**config.mk**
```make
export PLATFORM = asap7
export DESIGN_NAME = seg7_scan_driver
export DESIGN_NICKNAME = d
export VERILOG_FILES = /design/src/rtl/seg7_scan_driver_pkg.sv /design/src/rtl/hex_to_7seg.sv /design/src/rtl/seg7_scan_driver.sv
export VERILOG_INCLUDE_DIRS = /design/src /design/src/rtl
export SDC_FILE = /design/constraint.sdc
export NUM_CORES = 1
export LEC_CHECK = 0
export BUFFER_PORTS_ARGS = -buffer_cell BUFx2_ASAP7_75t_R
export CAP_MARGIN = 20
export CORE_MARGIN = 0.5
export CORE_UTILIZATION = 43
export CORNER = TC
export CTS_CLUSTER_DIAMETER = 8
export DETAILED_ROUTE_END_ITERATION = 8
export HOLD_SLACK_MARGIN = 15.0
export MAX_ROUTING_LAYER = M5
export PLACE_DENSITY = 0.71
export REMOVE_ABC_BUFFERS = 1
export SLEW_MARGIN = 20
export SYNTH_ARGS = -nofsm -noshare
export SYNTH_HDL_FRONTEND = slang
export SYNTH_SLANG_ARGS = --single-unit
```
**constraint.sdc**
```tcl
# times in ps, capacitances in fF
create_clock -name clk -period 940 [get_ports clk]
set_clock_uncertainty 20 [all_clocks]
set_input_delay 94 -clock clk [delete_from_list [all_inputs] [get_ports clk]]
set_output_delay 94 -clock clk [all_outputs]
set_load 3 [all_outputs]
```
**src/rtl/seg7_defs.vh**
```
// Shared segment constants: active-low hex glyphs, dark segment word and all-off enables.
`ifndef SEG7_DEFS_VH
`define SEG7_DEFS_VH

localparam logic [7:0] SEG_OFF   = 8'hFF;
localparam logic [3:0] EN_OFF    = 4'hF;

localparam logic [7:0] SEG_HEX_0 = 8'hC0;
localparam logic [7:0] SEG_HEX_1 = 8'hF9;
localparam logic [7:0] SEG_HEX_2 = 8'hA4;
localparam logic [7:0] SEG_HEX_3 = 8'hB0;
localparam logic [7:0] SEG_HEX_4 = 8'h99;
localparam logic [7:0] SEG_HEX_5 = 8'h92;
localparam logic [7:0] SEG_HEX_6 = 8'h82;
localparam logic [7:0] SEG_HEX_7 = 8'hF8;
localparam logic [7:0] SEG_HEX_8 = 8'h80;
localparam logic [7:0] SEG_HEX_9 = 8'h90;
localparam logic [7:0] SEG_HEX_A = 8'h88;
localparam logic [7:0] SEG_HEX_B = 8'h83;
localparam logic [7:0] SEG_HEX_C = 8'hC6;
localparam logic [7:0] SEG_HEX_D = 8'hA1;
localparam logic [7:0] SEG_HEX_E = 8'h86;
localparam logic [7:0] SEG_HEX_F = 8'h8E;

`endif

```
**src/rtl/seg7_scan_driver_pkg.sv**
```systemverilog
// Shared types and constants for the 4-digit multiplexed 7-segment scan driver.
package seg7_scan_driver_pkg;

`include "seg7_defs.vh"

    localparam int unsigned NUM_DIGITS = 4;
    localparam int unsigned HEX_W      = 4;

    // Frame snapshot taken at the 3->0 wrap so a refresh never mixes old and new data.
    typedef struct packed {
        logic [NUM_DIGITS-1:0][HEX_W-1:0] val;
        logic [NUM_DIGITS-1:0]            dp;
        logic [NUM_DIGITS-1:0]            blank;
    } shadow_t;

    localparam shadow_t SHADOW_RST = '{val: '0, dp: 4'h0, blank: 4'hF};

endpackage

```
**src/rtl/hex_to_7seg.sv**
```systemverilog
// Combinational hex-to-segment decoder, active-low outputs with dp on bit 7.
module hex_to_7seg
    import seg7_scan_driver_pkg::*;
(
    input  logic [3:0] hex_i,
    input  logic       dp_i,
    output logic [7:0] seg_c_o
);

    always_comb begin
        seg_c_o = SEG_OFF;
        case (hex_i)
            4'h0: seg_c_o = SEG_HEX_0;
            4'h1: seg_c_o = SEG_HEX_1;
            4'h2: seg_c_o = SEG_HEX_2;
            4'h3: seg_c_o = SEG_HEX_3;
            4'h4: seg_c_o = SEG_HEX_4;
            4'h5: seg_c_o = SEG_HEX_5;
            4'h6: seg_c_o = SEG_HEX_6;
            4'h7: seg_c_o = SEG_HEX_7;
            4'h8: seg_c_o = SEG_HEX_8;
            4'h9: seg_c_o = SEG_HEX_9;
            4'hA: seg_c_o = SEG_HEX_A;
            4'hB: seg_c_o = SEG_HEX_B;
            4'hC: seg_c_o = SEG_HEX_C;
            4'hD: seg_c_o = SEG_HEX_D;
            4'hE: seg_c_o = SEG_HEX_E;
            4'hF: seg_c_o = SEG_HEX_F;
            default: seg_c_o = SEG_OFF;
        endcase
        if (dp_i) seg_c_o[7] = 1'b0;
    end

endmodule

```
**src/rtl/seg7_scan_driver.sv**
```systemverilog
// Four-digit multiplexed 7-segment driver with guard-band dark time, frame-coherent
// shadowing of the inputs and optional leading-zero suppression.
module seg7_scan_driver
    import seg7_scan_driver_pkg::*;
#(
    parameter int unsigned CLK_FREQ_HZ  = 12000000,
    parameter int unsigned REFRESH_HZ   = 1000,
    parameter int unsigned GUARD_CYCLES = 2,
    parameter bit          LZ_BLANK     = 1'b0
) (
    input  logic       clk,
    input  logic       rst,
    input  logic [3:0] digit_0_in,
    input  logic [3:0] digit_1_in,
    input  logic [3:0] digit_2_in,
    input  logic [3:0] digit_3_in,
    input  logic [3:0] dp_in,
    input  logic [3:0] blank_in,
    output logic [3:0] en_disp,
    output logic [7:0] digit_out
);

    localparam int unsigned DIV   = CLK_FREQ_HZ / REFRESH_HZ;
    localparam int unsigned CNT_W = $clog2(DIV);

    logic [CNT_W-1:0] cnt_q, cnt_d;
    logic [1:0]       idx_q, idx_d;
    shadow_t          sh_q, sh_d;
    logic             first_q;
    logic [3:0]       en_q, en_d;
    logic [7:0]       seg_q, seg_d;

    logic             wrap;
    logic [3:0]       hex_c;
    logic             dp_c;
    logic [7:0]       dec_c;
    logic [3:0]       lz_c;

    hex_to_7seg u_dec (
        .hex_i   (hex_c),
        .dp_i    (dp_c),
        .seg_c_o (dec_c)
    );

    // Scan sequencing, shadow reload and next output word.
    always_comb begin
        wrap  = (cnt_q == CNT_W'(DIV - 1));
        cnt_d = wrap ? '0 : cnt_q + 1'b1;
        idx_d = wrap ? idx_q + 2'd1 : idx_q;

        sh_d = sh_q;
        if (first_q || (wrap && (idx_q == 2'd3))) begin
            sh_d.val   = {digit_3_in, digit_2_in, digit_1_in, digit_0_in};
            sh_d.dp    = dp_in;
            sh_d.blank = blank_in;
        end

        hex_c = sh_q.val[idx_q];
        dp_c  = sh_q.dp[idx_q];

        // A digit is a leading zero only if it and every more-significant digit are 0 without dp.
        lz_c    = 4'h0;
        lz_c[3] = (sh_q.val[3] == 4'h0) && !sh_q.dp[3];
        lz_c[2] = lz_c[3] && (sh_q.val[2] == 4'h0) && !sh_q.dp[2];
        lz_c[1] = lz_c[2] && (sh_q.val[1] == 4'h0) && !sh_q.dp[1];
        if (!LZ_BLANK) lz_c = 4'h0;

        en_d  = EN_OFF;
        seg_d = SEG_OFF;
        if (cnt_q >= CNT_W'(GUARD_CYCLES)) begin
            en_d = ~(4'b0001 << idx_q);
            if (!(sh_q.blank[idx_q] || lz_c[idx_q])) seg_d = dec_c;
        end
    end

    always_ff @(posedge clk or negedge rst) begin
        if (!rst) begin
            cnt_q   <= '0;
            idx_q   <= 2'd0;
            sh_q    <= SHADOW_RST;
            first_q <= 1'b1;
            en_q    <= EN_OFF;
            seg_q   <= SEG_OFF;
        end else begin
            cnt_q   <= cnt_d;
            idx_q   <= idx_d;
            sh_q    <= sh_d;
            first_q <= 1'b0;
            en_q    <= en_d;
            seg_q   <= seg_d;
        end
    end

    assign en_disp   = en_q;
    assign digit_out = seg_q;

endmodule

```
==> results.ini <==
[synthesis]
async_flop_share_pct = 100
synth_cells = 249
yosys_warnings = 1
synth_area_leader_cell = DFFASRHQNx1
syn_area_um2 = 40.5
ys_ff_latch = 53
yosysSeqAreaShare_pct = 49.6
avgSynthCellArea_um2 = 0.163
synth_area_leaders = DFFASRHQNx1 50%, NOR2x1 5.8%, AO211x2 5.8%
ys.flop_type = DFFASRHQNx1
synth_cell_types = 34
synth_top_area_share_pct = 49.6

[timing]
slew_headroom_pct = 44.6
finalSetupViolCount = 0
layout_min_cycle_time_ps = 431
tns_ps = 0
maxSlewViolCount = 0
tightest_slew_ps = 177
max_freq_mhz = 2320
finalHoldViolCount = 0
period_share_pct = 45.8
rsz0062_at_grt = no

[critical_path]
reg2reg_depth = 5
cp-start-kind = flip-flop
worstPathArrival_ps = 452
worstSetupStartpoint = cnt_q[0]
r2r_start = cnt_q[0]
rr_endpoint = sh_q[9]
crit_type = flip-flop to flip-flop
cp-endpoint = sh_q[9]
reg2reg_setup_slack_ps = 509
path_max_fanout = 48
endpoint_kind = flip-flop
cp.required_ps = 962

[power_and_ir_drop]
p_leak_nw = 29.6
ir_drop_uv = 660
p_per_area_mw_per_mm2 = 2460

[cells_and_area]
fill_cells = 494
seqCellArea_um2 = 20.1
finish.net_count = 361
multi_input_area_um2 = 18.0
area_growth_pct = 16.2
fin_cells = 406
diodes = 0
drive_gt1_share_pct = 34.2

[min_path]
min_path_cells = 2
hp-class = input port to flip-flop

[clocking]
root_buffer = BUFx2
cts_tree = built
clk_pin_slew_worst_paths_ps = 50
clk_latency_ps = 60
postCtsHoldBufs = 0
ctsLongestPathBuffers = 2
cts_buffers = 5
cts_setup_buffers = 0
numClockSinks = 53
cts.repair.resized = 0
htreeDepth = 2

[grt]
grt_pass1_vias = 2302
grt_start_max_net_pins = 54
grt_usage_pct = 8.82
overflow = 0
grt_pass1_wl_um = 1010

[floorplanning]
die_w_um = 10.7
core_area_um2 = 90.8
rows = 35
initial_core_util_pct = 44.6
die_area_um2 = 115
die_h_um = 10.7
ios = 38

[route]
wl_per_cell_um = 1.44
drt-total-wl_um = 583
viasPerCell = 6.05
drt_iter0_drc = 48
ant_nets = 0
dr_total_vias = 2458
dr.pass1.iters = 4
drc = 0

[placed_design]
port_buffers = 37
dp_hpwl_um = 417
dp.cells = 398
gp_congestion = 0.631

[status]
status = finished clean

[run]
drv_cap = 0

-- how the worst min path moves through the flow --
stage | endpoint | from
floorplan | cnt_q[0] | cnt_q[0]
global placement | cnt_q[0] | cnt_q[0]
detailed placement | cnt_q[0] | cnt_q[0]
CTS | sh_q[15] | digit_1_in[3]
global route | sh_q[11] | digit_0_in[3]
finish | sh_q[15] | digit_1_in[3]
-- state kept, by name, indices dropped and copies added (netlist names) --
register	count
cnt_q	14
idx_q	2
digit_out	8
sh_q	24
first_q	1
en_disp	4
-- cells by family after synthesis --
logic type	count (synthesis)	share of synthesized area, %
other cells	2	0.216
simple gates	90	20.1
buf+inv	32	5.80
compound gates	62	20.4
flops	53	49.6
fa+ha+maj	1	0.324
xor+xnor	9	3.56
-- Yosys cell counts (8+ instances only) --
cell type	number
INVx1	20
AND3x1	8
NOR2x1	27
NAND2x1	11
DFFASRHQNx1	53
AO211x2	10
AO21x2	20
AND2x2	13
OR3x1	12
AO21x1	9
-- power by group --
group	total, W	internal [W]	switching, W
Combinational	0.0000238	0.0000115	0.0000123
Clock	0.0000354	0.0000142	0.0000212
Sequential	0.0000565	0.0000537	0.00000279
Total	0.000116	0.0000793	0.0000363
-- metrics by stage --
stage	setup WS (ps)	hold WS (ps)	area [um2]	util, %	power [W]
6_report	509	26.7	47.1	51.8	0.000116
5_1_grt	499	22.4	47.1	51.8	0.000120
4_1_cts	519	24.6	47.1	51.8	0.000116
3_5_place_dp	527	40.0	46.2	50.9	0.0000821
3_3_place_gp	529	39.4	46.2	50.9	0.0000819
2_1_floorplan	459	37.0	41.3	-	0.0000758
-- cells in the final DEF, fill, tap and decap left out, types with 4 or more instances in the layout --
cell / count
XOR2x2: 6
AND2x2: 13
NOR2x1: 27
AO211x2: 10
AO21x1: 9
AO21x2: 20
INVx1: 20
AND4x1: 7
TIEHIx1: 53
AO221x1: 4
OR3x1: 12
AND3x1: 8
OR2x2: 7
NAND2x1: 11
OAI21x1: 4
DFFASRHQNx1: 53
OA211x2: 7
BUFx2: 42
-- area by class of cell --
| type | count | area share, % |
|---|---|---|
| Sequential cell | 53 | 42.7 |
| Multi-Input combinational cell | 162 | 38.2 |
| Timing Repair Buffer | 39 | 6.10 |
| Tie cell | 54 | 5.02 |
| Tap cell | 70 | 4.34 |
| Inverter | 20 | 1.86 |
| Clock buffer | 7 | 1.58 |
| Clock inverter | 1 | 0.217 |
-- worst max-delay path, stage by stage (launching register included) --
cell	delay, ps
DFFASRHQNx1	85
OR5x1	77
OR4x1	73
OAI21x1	23
BUFx3	67
AO21x2	45
-- metal layers --
layer / routed length (um) / global-route usage (%) / vias up / share of wire, %
M7: 0 / - / - / 0
M6: 0 / - / 0 / 0
M5: 17 / 2.40 / 0 / 2.9
M4: 41 / 1.52 / 21 / 7.0
M3: 278 / 12.7 / 122 / 48
M2: 246 / 16.8 / 1342 / 42
M1: - / - / 973 / -
(Power assumes the default switching activity.)
